<file path="src/rtl/north_axi_pkg.sv">
// Shared AXI write-address constants and FSM state type
// for the north GDMA write path.
package north_axi_pkg;

  localparam int ADDR_W       = 49;
  localparam int BEAT_BYTES   = 4;
  localparam int WORDS_PER_4K = 1024;
  localparam int WADDR_W      = ADDR_W - $clog2(BEAT_BYTES);
  localparam int CNT_W        = 31;

  localparam logic [2:0] AXI_SIZE_4B    = 3'b010;
  localparam logic [1:0] AXI_BURST_INCR = 2'b01;

  typedef enum logic [1:0] {
    ST_IDLE,
    ST_CALC,
    ST_ISSUE
  } waddr_state_e;

endpackage

</file>
<file path="src/rtl/north_waddr.sv">
// AXI write-address generator: splits an N-beat transfer
// into INCR bursts that never cross a 4 KB boundary.
module north_waddr
  import north_axi_pkg::*;
#(
  parameter int MAX_BURST = 256
) (
  input  logic              clk,
  input  logic              rst,
  input  logic [ADDR_W-1:0] start_addr,
  input  logic [31:0]       length,
  input  logic              op_start,
  output logic              gdma_addr_done,
  output logic [ADDR_W-1:0] gdma_ddr_awaddr,
  output logic [7:0]        gdma_ddr_awlen,
  output logic [2:0]        gdma_ddr_awsize,
  output logic [1:0]        gdma_ddr_awburst,
  output logic              gdma_ddr_awvalid,
  input  logic              gdma_ddr_awready
);

  waddr_state_e       state_q;
  logic [WADDR_W-1:0] word_q;
  logic [CNT_W-1:0]   rem_q;
  logic               done_q;
  logic               awvalid_q;
  logic [ADDR_W-1:0]  awaddr_q;
  logic [7:0]         awlen_q;

  logic [10:0]        room;
  logic [CNT_W-1:0]   room_w;
  logic [CNT_W-1:0]   max_w;
  logic [CNT_W-1:0]   beats;

  // Low address/length bits are beat-aligned and unused.
  logic unused_bits;
  assign unused_bits = ^{start_addr[1:0], length[1:0]};

  // Words left before the next 4 KB page boundary (1..1024).
  assign room   = 11'(WORDS_PER_4K) - {1'b0, word_q[9:0]};
  assign room_w = CNT_W'(room);
  assign max_w  = CNT_W'(MAX_BURST);

  // Burst size is the smallest of cap, page room and remainder.
  always_comb begin
    beats = rem_q;
    if (room_w < beats) beats = room_w;
    if (max_w < beats) beats = max_w;
  end

  // Burst sequencing FSM with registered AW outputs.
  always_ff @(posedge clk) begin
    if (rst) begin
      state_q   <= ST_IDLE;
      word_q    <= '0;
      rem_q     <= '0;
      done_q    <= 1'b1;
      awvalid_q <= 1'b0;
      awaddr_q  <= '0;
      awlen_q   <= '0;
    end else begin
      unique case (state_q)
        ST_IDLE: begin
          if (op_start) begin
            word_q  <= start_addr[ADDR_W-1:2];
            rem_q   <= {1'b0, length[31:2]} + 31'd1;
            done_q  <= 1'b0;
            state_q <= ST_CALC;
          end
        end
        ST_CALC: begin
          awaddr_q  <= {word_q, 2'b00};
          awlen_q   <= 8'(beats - 31'd1);
          awvalid_q <= 1'b1;
          state_q   <= ST_ISSUE;
        end
        ST_ISSUE: begin
          if (gdma_ddr_awready) begin
            awvalid_q <= 1'b0;
            word_q    <= word_q + WADDR_W'(beats);
            rem_q     <= rem_q - beats;
            if (rem_q == beats) begin
              done_q  <= 1'b1;
              state_q <= ST_IDLE;
            end else begin
              state_q <= ST_CALC;
            end
          end
        end
        default: state_q <= ST_IDLE;
      endcase
    end
  end

  assign gdma_addr_done   = done_q;
  assign gdma_ddr_awaddr  = awaddr_q;
  assign gdma_ddr_awlen   = awlen_q;
  assign gdma_ddr_awsize  = AXI_SIZE_4B;
  assign gdma_ddr_awburst = AXI_BURST_INCR;
  assign gdma_ddr_awvalid = awvalid_q;

endmodule
</file>
<file path="config.mk">
export PLATFORM = ihp-sg13g2
export DESIGN_NAME = north_waddr
export DESIGN_NICKNAME = d
export VERILOG_FILES = /design/src/rtl/north_axi_pkg.sv /design/src/rtl/north_waddr.sv
export SDC_FILE = /design/constraint.sdc
export NUM_CORES = 1
export LEC_CHECK = 0
export BUFFER_PORTS_ARGS = -buffer_cell sg13g2_buf_2
export CAP_MARGIN = 20
export CORE_UTILIZATION = 50
export DETAILED_ROUTE_END_ITERATION = 8
export PLACE_DENSITY = 0.72
export SYNTH_ARGS = -nofsm -noshare
export SYNTH_HDL_FRONTEND = slang
export SYNTH_SLANG_ARGS = --single-unit
</file>
<file path="constraint.sdc">
create_clock -name clk -period 4.7 [get_ports clk]
set_input_delay 0.705 -clock clk [delete_from_list [all_inputs] [get_ports clk]]
set_output_delay 0.705 -clock clk [all_outputs]
set_load 0.01 [all_outputs]
</file>
; ---- Yosys cells after proc, flatten, opt, wreduce, memory -nomap -nowiden
; Index checks and enable logic that the tools add are counted.
[classes]
n_addsub = 5
order_cmp = 2
eq_ne = 6
mux = 18
reduce_logical = 7
[ops]
columns = operator, count
row1 = $mux 31, 4
row2 = $mux 47, 2
row3 = $pmux 47 s2, 1
row4 = $pmux 31 s2, 1
row5 = $add 47x31->47, 1
row6 = $add 30x1->31 const B, 1
row7 = $eq 31x31->1, 1
row8 = $lt 11x31->1, 1
row9 = $lt 9x31->1 const A, 1
row10 = $sub 31x31->31, 1
row11 = $sub 11x10->11 const A, 1
row12 = $sub 8x1->8 const B, 1
row13 = $ne 2x2->1 const B, 3
row14 = $pmux 2 s3, 1
row15 = $mux 1, 5
row16 = $mux 2, 2
row17 = $pmux 1 s2, 2
row18 = $reduce_and 2->1, 2
row19 = $reduce_and 4->1, 1
row20 = $reduce_bool 2->1, 2
row21 = $reduce_and 3->1, 1
row22 = $eq 2x1->1 const B, 1
row23 = $eq 2x2->1 const B, 1
row24 = $logic_not 2->1, 1
[word_totals]
regBits = 137
in_bits = 85
output_inout_bits = 64
wordCells = 45

; ---- Logic depth before layout (Yosys ltp)
; Gate-level depths: netlist (run 1).
[logic_depth]
word_depth = 9
ltp_mapped = 21
mapped_depth_nobuf = 14

; ---- Worst setup path after synthesis (run 1)
; Ideal clock, no wire load.
[synth_path]
path_kind = input to register
startpoint = in length[5]
endpoint = reg rem_q[29]
setup_time_ns = 0.126
arrival_time_ns = 2.815
required_time_ns = 4.574
setup_slack_ns = 1.759
stages = 18
path_buffers = 4
cell_sequence = and4_1 and3_1 buf_1 and4_1 buf_1 and4_1 and2_1 buf_1 nand3_1 nor3_1 and2_1 buf_1 and4_1 nand3_1 xnor2_1 nand2_1 a21o_1 a21oi_1
[synth_between]
elab_chain_cells = 3
[synth_rtl]
columns = item, line
row1 = "start, declared", north_waddr.sv:11  ; input logic [31:0] length,
row2 = $add 30x1->31, north_waddr.sv:66  ; rem_q <= {1'b0, length[31:2]} + 31'd1;
row3 = $mux 31, north_waddr.sv:64  ; if (op_start) begin
row4 = $pmux 31 s2, north_waddr.sv:62  ; unique case (state_q)
row5 = "end signal, assigned", north_waddr.sv:66
row6 = "end signal, assigned", north_waddr.sv:81  ; rem_q <= rem_q - beats;
row7 = "end, declared", north_waddr.sv:24  ; logic [CNT_W-1:0] rem_q;
; No other way between the ends. The select of a mux whose other input is x is not followed.
; A chain may end at the register's enable or synchronous reset.

; ---- Final worst setup path (run 1)
[layout_path]
startpoint = reg word_q[1]
endpoint = reg word_q[30]
[layout_between]
elab_chain_cells = 8
[layout_rtl]
columns = item, line
row1 = "start, declared", north_waddr.sv:23  ; logic [WADDR_W-1:0] word_q;
row2 = "start signal, assigned", north_waddr.sv:65  ; word_q <= start_addr[ADDR_W-1:2];
row3 = "start signal, assigned", north_waddr.sv:80  ; word_q <= word_q + WADDR_W'(beats);
row4 = $sub 11x10->11, north_waddr.sv:40  ; assign room = 11'(WORDS_PER_4K) - {1'b0, word_q[9:0]};
row5 = $lt 11x31->1, north_waddr.sv:47  ; if (room_w < beats) beats = room_w;
row6 = $mux 31, north_waddr.sv:47
row7 = $lt 9x31->1, north_waddr.sv:48  ; if (max_w < beats) beats = max_w;
row8 = $mux 31, north_waddr.sv:48
row9 = $add 47x31->47 (*), north_waddr.sv:80
row10 = $mux 47 (*), north_waddr.sv:78  ; if (gdma_ddr_awready) begin
row11 = $pmux 47 s2 (*), north_waddr.sv:62
; Mark *: on every way between the ends. The rest lies on a longest branch, timed or not. The select of a mux whose other input is x is not followed.

==> reports/qor.yml, run 1 <==
status:
  status: "finished with violations"
  violations: "max-fanout violations"
power_and_ir_drop:
  total_power_mw: 3.97
  switching_share_pct: 24.6
  pwr-share-seq_pct: 44.7
  power_frac_clock_pct: 36.9
  vdd_ir_drop_max_uv: 7240
  powerDensity_nw_per_um2: 187
  leakagePower_nw: 938
  p_int_mw: 2.99
  combPwrFrac_pct: 18.4
  switchingPower_uw: 978
clock_tree:
  clk_path_buf_depth: 3
  numCtsBuffers: 49
  cts_max_level: 5
  cts-resized-gates: 0
  cts.sinks: 137
  cts_tree: "done"
  clk_latency_ns: 0.37
  cts_setup_buffers: 0
  clkTransAtPathRegs_ns: 0.02
  root_buffer: "buf_8"
  cts_hold_repair.buffers: 0
critical_path:
  worst-endpoint-required_ns: 4.94
  worst-path-buf-inv: 4
  slowest_stage: "nor4_2"
  critPathMostFrequentCell: "buf_1"
  crit_start: "word_q[1]"
  cp_max_fo: 8
  r2r-start: "word_q[1]"
  r2r-end: "word_q[30]"
  path_depth: 18
  critical_path_arrival_ns: 4.35
  end_kind: "flop"
  start_kind: "flop"
  cpLargestDelayFamily: "simple AND/OR/NAND/NOR gates"
  crit_path_cell_trace: "buf_1 > nor4_2 > buf_1 > a21oi_1 > nor4_1 > nand4_1 > a21oi_1 > o21ai_1 > a22oi_1 > nor2_2 > nor4_2 > o21ai_1 > a21o_1 > buf_1 > nor3_2 > buf_1 > and3_1 > nor3_1"
  endpoint: "word_q[30]"
  rr_worst_depth: 18
  regToRegSetupSlack_ns: 0.60
  slowest_delay_ns: 0.38
  critPathKind: "reg2reg"
sta:
  drv_fanout: 1
  slew_viol_final: 0
  worst_pin_slew_ns: 0.512
  fmax_mhz: 244
  skew_ns: 0.00992
  finalSetupViolations: 0
  fin_crit_sh_pct: 87.3
  period_needed_ns: 4.10
  hold_ws_ns: 0.294
  rsz0062_at_grt: "false"
  slew_headroom_pct: 79.6
  setup_tns_ns: 0
  hold_viol: 0
drt:
  vias: 10100
  drt-metal2-wl_mm: 20.5
  route.detailed.drc: 0
  dr.pass1.iters: 5
  ant_nets: 0
  drt_iter0_markers: 726
  wl_per_cell_um: 26.3
  wl_metal4_mm: 2.25
  post_drt_via_cell_ratio: 6.27
  metal3_length_mm: 19.5
  wl_mm: 42.2
final_layout:
  drive_gt1_share_pct: 12.9
  num_antenna_cells: 0
  fillers: 1938
  area_delta_synth_final_pct: 20.3
  layout_commonest_cell: "nand2_1"
  final_cell_mix: "nand2_1 (158), a21oi_1 (141), tiehi (139), dfrbpq_1 (137), buf_2 (137)"
  final_nets: 1686
placement:
  port-buffer-count: 137
  gp_routability_congestion: 0.536
  hpwl_mm: 33.1
logic_synthesis:
  syn_area_per_cell_um2: 13.6
  ys_seq_area_share_pct: 38.1
  ys_ff_latch: 137
  synth_compound_area_share_pct: 21.0
  synth.area.mux_share_pct: 1.44
  netlist_instances: 1292
  ys_warn_count: 1
  synth_ff_type: "dfrbpq_1"
  syn_area_um2: 17600
  synth_xor_area_share_pct: 4.29
  synth-simple-area-share_pct: 27.5
  yosysUniqueCellTypes: 36
  synth_comb_area_leader: "simple AND/OR/NAND/NOR gates"
global_route:
  track_usage_pct: 11.2
  grt_pass1_vias: 10200
  grt_overflow_total: 0
  antenna_found_initial: 0
  grt_max_degree: 17
  grt_first_pass_wirelength_mm: 66.1
flow_run:
  cap_viol_max_count: 0
floorplanning:
  die_h_um: 223
  rows: 49
  taps: 0
  die_w_um: 223
  start_util_pct: 50.8
  die-area_um2: 49600
  ios: 149
  coreArea_um2: 34700
min_path:
  min-delay-path-class: "reg2reg"
==> metal layers <==
layer	vias up	share of wire (%)	global-route usage (%)
Metal5	-	0.024	0
Metal4	2	5.3	0.452
Metal3	341	46	18.6
Metal2	4616	49	26.7
Metal1	5119	-	-
==> per-stage QoR <==
stage          utilization [%]  instances  setup WS [ns]  cell area (um^2)
2_1_floorplan                -       1434           1.76             18600
3_3_place_gp              56.6       1550          0.790             19600
3_5_place_dp              56.6       1550          0.727             19600
4_1_cts                   61.1       1608          0.687             21200
5_1_grt                   61.1       1608          0.303             21200
6_report                  61.1       1608          0.598             21200
==> state kept, by name, indices dropped and copies added, names as in the netlist <==
| register | flops |
|---|---|
| state_q | 2 |
| gdma_ddr_awaddr | 47 |
| gdma_ddr_awvalid | 1 |
| rem_q | 31 |
| word_q | 47 |
| gdma_ddr_awlen | 8 |
| gdma_addr_done | 1 |
==> power groups by stage <==
stage	Combinational, mW	Sequential (mW)	Clock (mW)
after CTS	0.718	1.77	1.48
final	0.732	1.77	1.46
after global placement	0.701	1.78	0
after floorplan	0.546	1.75	0
after global routing	0.809	1.78	1.54
after detailed placement	0.713	1.78	0
==> cells by family (layout without fill, tap and decap cells) <==
| group | after synthesis | in the layout |
|---|---|---|
| xor+xnor | 52 | 52 |
| mux | 14 | 14 |
| other cells | 2 | 144 |
| compound gates | 366 | 366 |
| flops | 137 | 137 |
| buf+inv | 180 | 354 |
| simple gates | 541 | 541 |
==> cell usage after synthesis (all sizes together), types with 24 or more instances <==
cell,number,share of area [%]
nand2,162,6.8
a21oi,144,7.5
buf,137,6.2
dfrbpq,137,38
o21ai,135,7.0
nor2,97,4.1
nand3,60,3.1
nor3,57,3.2
a221oi,47,3.9
inv,43,1.3
xnor2,37,3.1
nor4,24,1.7
==> worst min-delay path by stage <==
stage | end | cells after the start | slack (ns) | from
after floorplan | word_q[46] | 1 | 0.26 | word_q[46]
after global placement | rem_q[19] | 2 | 0.28 | rem_q[19]
after detailed placement | word_q[46] | 1 | 0.28 | word_q[46]
after CTS | word_q[46] | 1 | 0.29 | word_q[46]
after global routing | word_q[46] | 1 | 0.31 | word_q[46]
final | word_q[46] | 1 | 0.29 | word_q[46]
==> cell type report <==
class | instances | area [um^2] | share of cell area, %
multi-input combinational | 973 | 9560 | 45.1
clock buffer | 49 | 1500 | 7.10
timing repair buffer | 253 | 2080 | 9.84
tie | 144 | 1050 | 4.93
clock inverter | 9 | 49.0 | 0.231
inverter | 43 | 234 | 1.10
sequential | 137 | 6710 | 31.7
Power figures use the tool's default switching activity.
==> run 2: changes to the inputs <==
Settings changed: CORE_ASPECT_RATIO set to 0.8.
==> run 2 against run 1 <==
Net effect: the run still ends with max-fanout violations unresolved; sequential share of layout area barely moved; clock skew grew 0.0016 ns; power grew 0.34%; critical path depth down 1; via count is 0.90% higher; worst setup slack gained 0.091 ns; combinational power rose by 1%; global-route usage about the same; first-iteration DRC count up 9.0%; critical endpoint is now word_q[29]; largest cell class unchanged; largest power group unchanged.
==> reports/qor.yml, run 2 (synthesis gave the netlist of run 1 again) <==
sta:
  drv_fanout: 1  # unchanged
  worst_pin_slew_ns: 0.506  # was 0.512 ns
  hold_ws_ns: 0.293  # was 0.294 ns
  setup_tns_ns: 0  # unchanged
  fin_crit_sh_pct: 85.3  # was 87.3%
  fmax_mhz: 249  # was 244 MHz
  hold_viol: 0  # unchanged
  finalSetupViolations: 0  # unchanged
  skew_ns: 0.0115  # was 0.00992 ns
  period_needed_ns: 4.01  # was 4.10 ns
  slew_headroom_pct: 79.8  # was 79.6%
  slew_viol_final: 0  # unchanged
  worst_slack_ns: 0.690  # was 0.598 ns
  rsz0062_at_grt: "false"  # unchanged
global_route:
  grt_pass1_vias: 10100  # was 10200
  grt_first_pass_wirelength_mm: 67.1  # was 66.1 mm
  antenna_found_initial: 0  # unchanged
  grt_overflow_total: 0  # unchanged
  grt_max_degree: 17  # unchanged
  track_usage_pct: 11.2  # about the same
critical_path:
  cp_max_fo: 8  # unchanged
  critPathKind: "reg2reg"  # unchanged
  cpLargestDelayFamily: "simple AND/OR/NAND/NOR gates"  # unchanged
  slowest_delay_ns: 0.39  # was 0.38 ns
  worst-path-buf-inv: 3  # was 4
  worst-endpoint-required_ns: 4.92  # was 4.94 ns
  critPathMostFrequentCell: "buf_1"  # unchanged
  end_kind: "flop"  # unchanged
  rr_worst_depth: 17  # was 18
  start_kind: "flop"  # unchanged
  crit_path_cell_trace: "buf_1 > nor4_2 > nand2_2 > xnor2_1 > a221oi_1 > a21o_1 > nand4_1 > a22oi_1 > nor2_2 > nor4_2 > o21ai_1 > a21o_1 > buf_1 > nor2_2 > buf_1 > nand4_1 > a221oi_1"  # was buf_1 > nor4_2 > buf_1 > a21oi_1 > nor4_1 > nand4_1 > a21oi_1 > o21ai_1 > a22oi_1 > nor2_2 > nor4_2 > o21ai_1 > a21o_1 > buf_1 > nor3_2 > buf_1 > and3_1 > nor3_1
  r2r-start: "word_q[2]"  # was word_q[1]
  regToRegSetupSlack_ns: 0.69  # was 0.60 ns
  critical_path_arrival_ns: 4.23  # was 4.35 ns
  r2r-end: "word_q[29]"  # was word_q[30]
  slowest_stage: "nor4_2"  # unchanged
min_path:
  min-delay-path-class: "reg2reg"  # unchanged
  hp-start: "gdma_ddr_awaddr[5]"  # was word_q[46]
  hold_path_end: "gdma_ddr_awaddr[5]"  # was word_q[46]
  min_path_cells: 2  # was 1
clock_tree:
  cts_max_level: 5  # unchanged
  clk_path_buf_depth: 3  # unchanged
  cts-resized-gates: 0  # unchanged
  numCtsBuffers: 49  # unchanged
  cts_tree: "done"  # unchanged
  cts.sinks: 137  # unchanged
  clk_latency_ns: 0.37  # about the same
  clkTransAtPathRegs_ns: 0.03  # was 0.02 ns
  root_buffer: "buf_8"  # unchanged
  cts_hold_repair.buffers: 0  # unchanged
  cts_setup_buffers: 0  # unchanged
floorplanning:
  coreArea_um2: 34800  # was 34700 um^2
  rows: 44  # was 49
  die_h_um: 203  # was 223 um
  taps: 0  # unchanged
  die_w_um: 245  # was 223 um
  start_util_pct: 50.6  # was 50.8%
  ios: 149  # unchanged
  die-area_um2: 49700  # was 49600 um^2
power_and_ir_drop:
  leakagePower_nw: 948  # was 938 nW
  powerDensity_nw_per_um2: 188  # was 187 nW/um^2
  vdd_ir_drop_max_uv: 8830  # was 7240 uV
placement:
  hpwl_mm: 33.6  # was 33.1 mm
  gp_routability_congestion: 0.528  # was 0.536
  port-buffer-count: 137  # unchanged
  place_ws_ns: 0.772  # was 0.727 ns
  place_inst: 1554  # was 1550
flow_run:
  cap_viol_max_count: 0  # unchanged
final_layout:
  area_delta_synth_final_pct: 20.5  # was 20.3%
  fillers: 1914  # was 1938
  final_nets: 1690  # was 1686
  num_antenna_cells: 0  # unchanged
  layout_commonest_cell: "nand2_1"  # unchanged
  final_cell_mix: "nand2_1 (158), a21oi_1 (141), tiehi (139), dfrbpq_1 (137), buf_2 (137)"  # unchanged
  instances_no_fill: 1612  # was 1608
  drive_gt1_share_pct: 12.9  # about the same
drt:
  post_drt_via_cell_ratio: 6.31  # was 6.27
  drt_iter0_markers: 791  # was 726
  wl_mm: 43.0  # was 42.2 mm
  wl_per_cell_um: 26.7  # was 26.3 um
  route.detailed.drc: 0  # unchanged
  vias: 10200  # was 10100
  ant_nets: 0  # unchanged
  dr.pass1.iters: 5  # unchanged
status:
  status: "finished with violations"  # unchanged
  violations: "max-fanout violations"  # unchanged
==> run 2: cell count changes in the layout (fill, tap and decap cells not counted) <==
cell,change
buf_1,+4
==> run 2: layer usage <==
layer | vias up | wire, um | GRT usage, % | part of all wire, %
Metal1 | 5129 | - | - | -
Metal2 | 4668 | 20500 | 26.3 | 48
Metal3 | 370 | 20700 | 19.3 | 48
Metal4 | 2 | 1800 | 0.150 | 4.2
Metal5 | - | 12 | 0 | 0.028
==> run 2: worst register-to-register path, delay by kind of cell, from the launching register on <==
family / cells / stage delay (ns)
xor gates and xnor gates: 1 / 0.18
and+or+nand+nor: 7 / 1.50
buffers and inverters: 3 / 0.52
DFF: 1 / 0.23
AOI/OAI and AO/OA: 6 / 1.43
==> run 2: area by class of cell <==
type                            count  area [um^2]  area share [%]
Tie cell                          144         1050            4.93
Sequential cell                   137         6710            31.6
Clock inverter                      9         49.0           0.231
Timing Repair Buffer              257         2110            9.96
Multi-Input combinational cell    973         9560            45.1
Clock buffer                       49         1500            7.09
Inverter                           43          234            1.10
==> run 2: worst max-delay path by stage <==
| stage | startpoint | cells after the start | endpoint |
|---|---|---|---|
| global placement | word_q[2] | 17 | word_q[33] |
| finish | word_q[2] | 17 | word_q[29] |
| detailed placement | word_q[2] | 17 | word_q[29] |
| global route | word_q[2] | 19 | word_q[29] |
| floorplan | length[5] | 18 | rem_q[29] |
| CTS | word_q[2] | 17 | word_q[29] |
==> run 2: power breakdown <==
group | switching (mW) | internal (mW)
clock | 0.454 | 1.01
combinational | 0.470 | 0.271
sequential | 0.0661 | 1.71
total | 0.990 | 2.99
==> run 2: through the flow <==
| stage | power, mW | util (%) | instance area [um^2] |
|---|---|---|---|
| 6_report | 3.98 | 61.0 | 21200 |
| 3_5_place_dp | 2.50 | 56.5 | 19700 |
| 4_1_cts | 3.97 | 61.0 | 21200 |
| 2_1_floorplan | 2.30 | - | 18600 |
| 3_3_place_gp | 2.49 | 56.5 | 19700 |
| 5_1_grt | 4.13 | 61.0 | 21200 |
==> run 3: changes to the inputs <==
Settings changed: ABC_AREA set to 1.
==> run 3 against run 2 <==
Net effect: critical endpoint is now word_q[43]; the flow still finishes with violations (max-fanout violations); wire length down 13%; via count down 8.8%; global-route usage down 0.85 points; cell area down 2.3%; die area down 3.6%; critical path depth up 24; hold slack better by 0.0086 ns; sequential share of layout area up 0.75 points; first-iteration DRC count down 43%; sequential power up 8%.
==> reports/qor.yml, run 3 <==
placement:
  hpwl_mm: 29.7  # was 33.6 mm
  port-buffer-count: 137  # unchanged
  gp_routability_congestion: 0.529  # was 0.528
  place_ws_ns: 0.0504  # was 0.772 ns
critical_path:
  rr_worst_depth: 41  # was 17
  slowest_stage: "dfrbpq_1"  # was nor4_2
  start_kind: "flop"  # unchanged
  regToRegSetupSlack_ns: 0.34  # was 0.69 ns
  critical_path_arrival_ns: 4.60  # was 4.23 ns
  critPathKind: "reg2reg"  # unchanged
  r2r-end: "word_q[43]"  # was word_q[29]
  worst-endpoint-required_ns: 4.94  # was 4.92 ns
  r2r-start: "word_q[1]"  # was word_q[2]
  slowest_delay_ns: 0.24  # was 0.39 ns
  cp_max_fo: 7  # was 8
  end_kind: "flop"  # unchanged
sta:
  slew_viol_final: 0  # unchanged
  slew_headroom_pct: 85.1  # was 79.8%
  drv_fanout: 1  # unchanged
  fin_crit_sh_pct: 92.8  # was 85.3%
  rsz0062_at_grt: "true"  # was false
  finalSetupViolations: 0  # unchanged
  skew_ns: 0.00693  # was 0.0115 ns
  fmax_mhz: 229  # was 249 MHz
  worst_slack_ns: 0.339  # was 0.690 ns
  worst_pin_slew_ns: 0.375  # was 0.506 ns
  period_needed_ns: 4.36  # was 4.01 ns
  hold_viol: 0  # unchanged
  hold_ws_ns: 0.302  # was 0.293 ns
  setup_tns_ns: 0  # unchanged
logic_synthesis:
  netlist_instances: 1311  # was 1292
  yosysMostFrequentCell: "nand2_1"  # unchanged
  yosys-top-cells-area: "dfrbpq_1 (40%), a21oi_1 (9.6%), nand2_1 (8.7%)"  # was dfrbpq_1 (38%), a21oi_1 (7.3%), o21ai_1 (7.0%)
  synth_top_area_share_pct: 39.8  # was 38.1%
  syn_area_um2: 16900  # was 17600 um^2
  synth_ff_type: "dfrbpq_1"  # unchanged
  yosys.area.top_type: "dfrbpq_1"  # unchanged
  syn_area_per_cell_um2: 12.9  # was 13.6 um^2
  yosysUniqueCellTypes: 36  # unchanged
  ys_seq_area_share_pct: 39.8  # was 38.1%
  ys_warn_count: 1  # unchanged
  ys_ff_latch: 137  # unchanged
  ys_top_cells_by_count: "nand2_1 (203), a21oi_1 (178), inv_1 (162)"  # was nand2_1 (158), a21oi_1 (141), dfrbpq_1 (137)
min_path:
  hp-start: "rem_q[11]"  # was gdma_ddr_awaddr[5]
  min_path_cells: 2  # unchanged
  hold_path_end: "rem_q[11]"  # was gdma_ddr_awaddr[5]
  min-delay-path-class: "reg2reg"  # unchanged
clock_tree:
  clk_latency_ns: 0.37  # about the same
  cts.sinks: 137  # unchanged
  numCtsBuffers: 49  # unchanged
  clkTransAtPathRegs_ns: 0.03  # about the same
  root_buffer: "buf_8"  # unchanged
  cts_max_level: 5  # unchanged
  cts_tree: "done"  # unchanged
  cts_hold_repair.buffers: 0  # unchanged
  clk_path_buf_depth: 3  # unchanged
drt:
  ant_nets: 0  # unchanged
  post_drt_via_cell_ratio: 5.54  # was 6.31
  wl_per_cell_um: 22.3  # was 26.7 um
  dr.pass1.iters: 5  # unchanged
  vias: 9273  # was 10200
  drt_iter0_markers: 452  # was 791
  route.detailed.drc: 0  # unchanged
  wl_mm: 37.4  # was 43.0 mm
power_and_ir_drop:
  vdd_ir_drop_max_uv: 6950  # was 8830 uV
  switching_share_pct: 25.6  # was 24.9%
  power_frac_clock_pct: 34.3  # was 36.9%
  total_power_mw: 4.24  # was 3.98 mW
  pwr-share-seq_pct: 45.1  # was 44.5%
  p_int_mw: 3.15  # was 2.99 mW
  switchingPower_mw: 1.08  # was 990 uW
  leakagePower_nw: 877  # was 948 nW
  combPwrFrac_pct: 20.6  # was 18.6%
  powerDensity_nw_per_um2: 204  # was 188 nW/um^2
global_route:
  grt_max_degree: 17  # unchanged
  grt_first_pass_wirelength_mm: 59.0  # was 67.1 mm
  track_usage_pct: 10.4  # was 11.2%
  antenna_found_initial: 0  # unchanged
  grt_overflow_total: 0  # unchanged
  grt_pass1_vias: 9468  # was 10100
floorplanning:
  rows: 43  # was 44
  die-area_um2: 47900  # was 49700 um^2
  coreArea_um2: 33300  # was 34800 um^2
  die_w_um: 240  # was 245 um
  start_util_pct: 50.6  # about the same
  taps: 0  # unchanged
  die_h_um: 199  # was 203 um
  ios: 149  # unchanged
final_layout:
  final_nets: 1752  # was 1690
  final_cell_mix: "nand2_1 (202), a21oi_1 (178), inv_1 (168), buf_2 (143), tiehi (139)"  # was nand2_1 (158), a21oi_1 (141), tiehi (139), dfrbpq_1 (137), buf_2 (137)
  area_delta_synth_final_pct: 23.0  # was 20.5%
  layout_commonest_cell: "nand2_1"  # unchanged
  fillers: 1878  # was 1914
  postLayoutCoreUtil_pct: 62.2  # was 61.0%
  drive_gt1_share_pct: 14.8  # was 12.9%
  num_antenna_cells: 0  # unchanged
status:
  status: "finished with violations"  # unchanged
  violations: "max-fanout violations"  # unchanged
flow_run:
  cap_viol_max_count: 0  # unchanged
==> run 3: cell types whose count changed after synthesis, moves of 21 or more <==
| cell | change |
|---|---|
| inv_1 | +119 |
| buf_1 | -55 |
| nand2_1 | +45 |
| a21oi_1 | +37 |
| a221oi_1 | -35 |
| nor2_1 | +27 |
| nor3_1 | -25 |
| and3_1 | -21 |
==> run 3: metrics by stage <==
step	cells	cell area [um^2]
finish	1674	20700
global route	1674	20700
CTS	1662	20600
detailed placement	1604	19000
global placement	1604	19000
floorplan	1453	17900
==> run 3: timing repair <==
item                                    CTS  global route
setup buffers                             0            12
endpoints found under the setup margin    0            41
resized for setup                         0            14
endpoints found under the hold margin     0             0
==> run 3: cells by family after synthesis <==
family | after synthesis | synth area share [%]
AOI/OAI and AO/OA | 367 | 21.0
xor gates and xnor gates | 41 | 3.53
buffers and inverters | 244 | 10.1
DFF | 137 | 39.8
other | 2 | 0.0861
and+or+nand+nor | 520 | 25.5
==> run 3: worst max-delay path by stage <==
stage | cells after the start | end | slack (ns) | from
after floorplan | 52 | rem_q[29] | 0.72 | length[3]
after global placement | 53 | rem_q[29] | 0.22 | length[2]
after detailed placement | 53 | rem_q[29] | 0.05 | length[2]
after CTS | 38 | word_q[36] | 0.09 | word_q[1]
after global routing | 43 | word_q[40] | -0.05 | word_q[1]
final | 41 | word_q[43] | 0.34 | word_q[1]
==> run 3: power groups by stage <==
| stage | combinational [mW] | clock (mW) | sequential (mW) |
|---|---|---|---|
| 2_1_floorplan | 0.603 | 0 | 1.91 |
| 3_3_place_gp | 0.829 | 0 | 1.92 |
| 3_5_place_dp | 0.847 | 0 | 1.92 |
| 4_1_cts | 0.855 | 1.46 | 1.91 |
| 5_1_grt | 0.980 | 1.52 | 1.93 |
| 6_report | 0.874 | 1.45 | 1.91 |
==> run 3: cell type report <==
cell class / count / area [um^2] / area share, %
Multi-Input combinational cell: 928 / 8470 / 40.9
Inverter: 167 / 931 / 4.49
Clock buffer: 49 / 1500 / 7.26
Sequential cell: 137 / 6710 / 32.4
Timing Repair Buffer: 240 / 2020 / 9.73
Tie cell: 144 / 1050 / 5.04
Clock inverter: 9 / 49.0 / 0.236
==> run 3: routing by layer <==
metal / wire (um) / track usage, % / vias to the layer above
Metal5: 0 / 0 / -
Metal4: 865 / 0 / 0
Metal3: 17800 / 17.9 / 171
Metal2: 18700 / 24.3 / 4119
Metal1: - / - / 4983
==> run 3: critical path, delay by kind of cell, from the launching register on <==
kind                   cells  cell delay, ns
buffers and inverters      5            0.51
AOI/OAI and AO/OA          1            0.07
DFF                        1            0.24
and+or+nand+nor           35            3.40
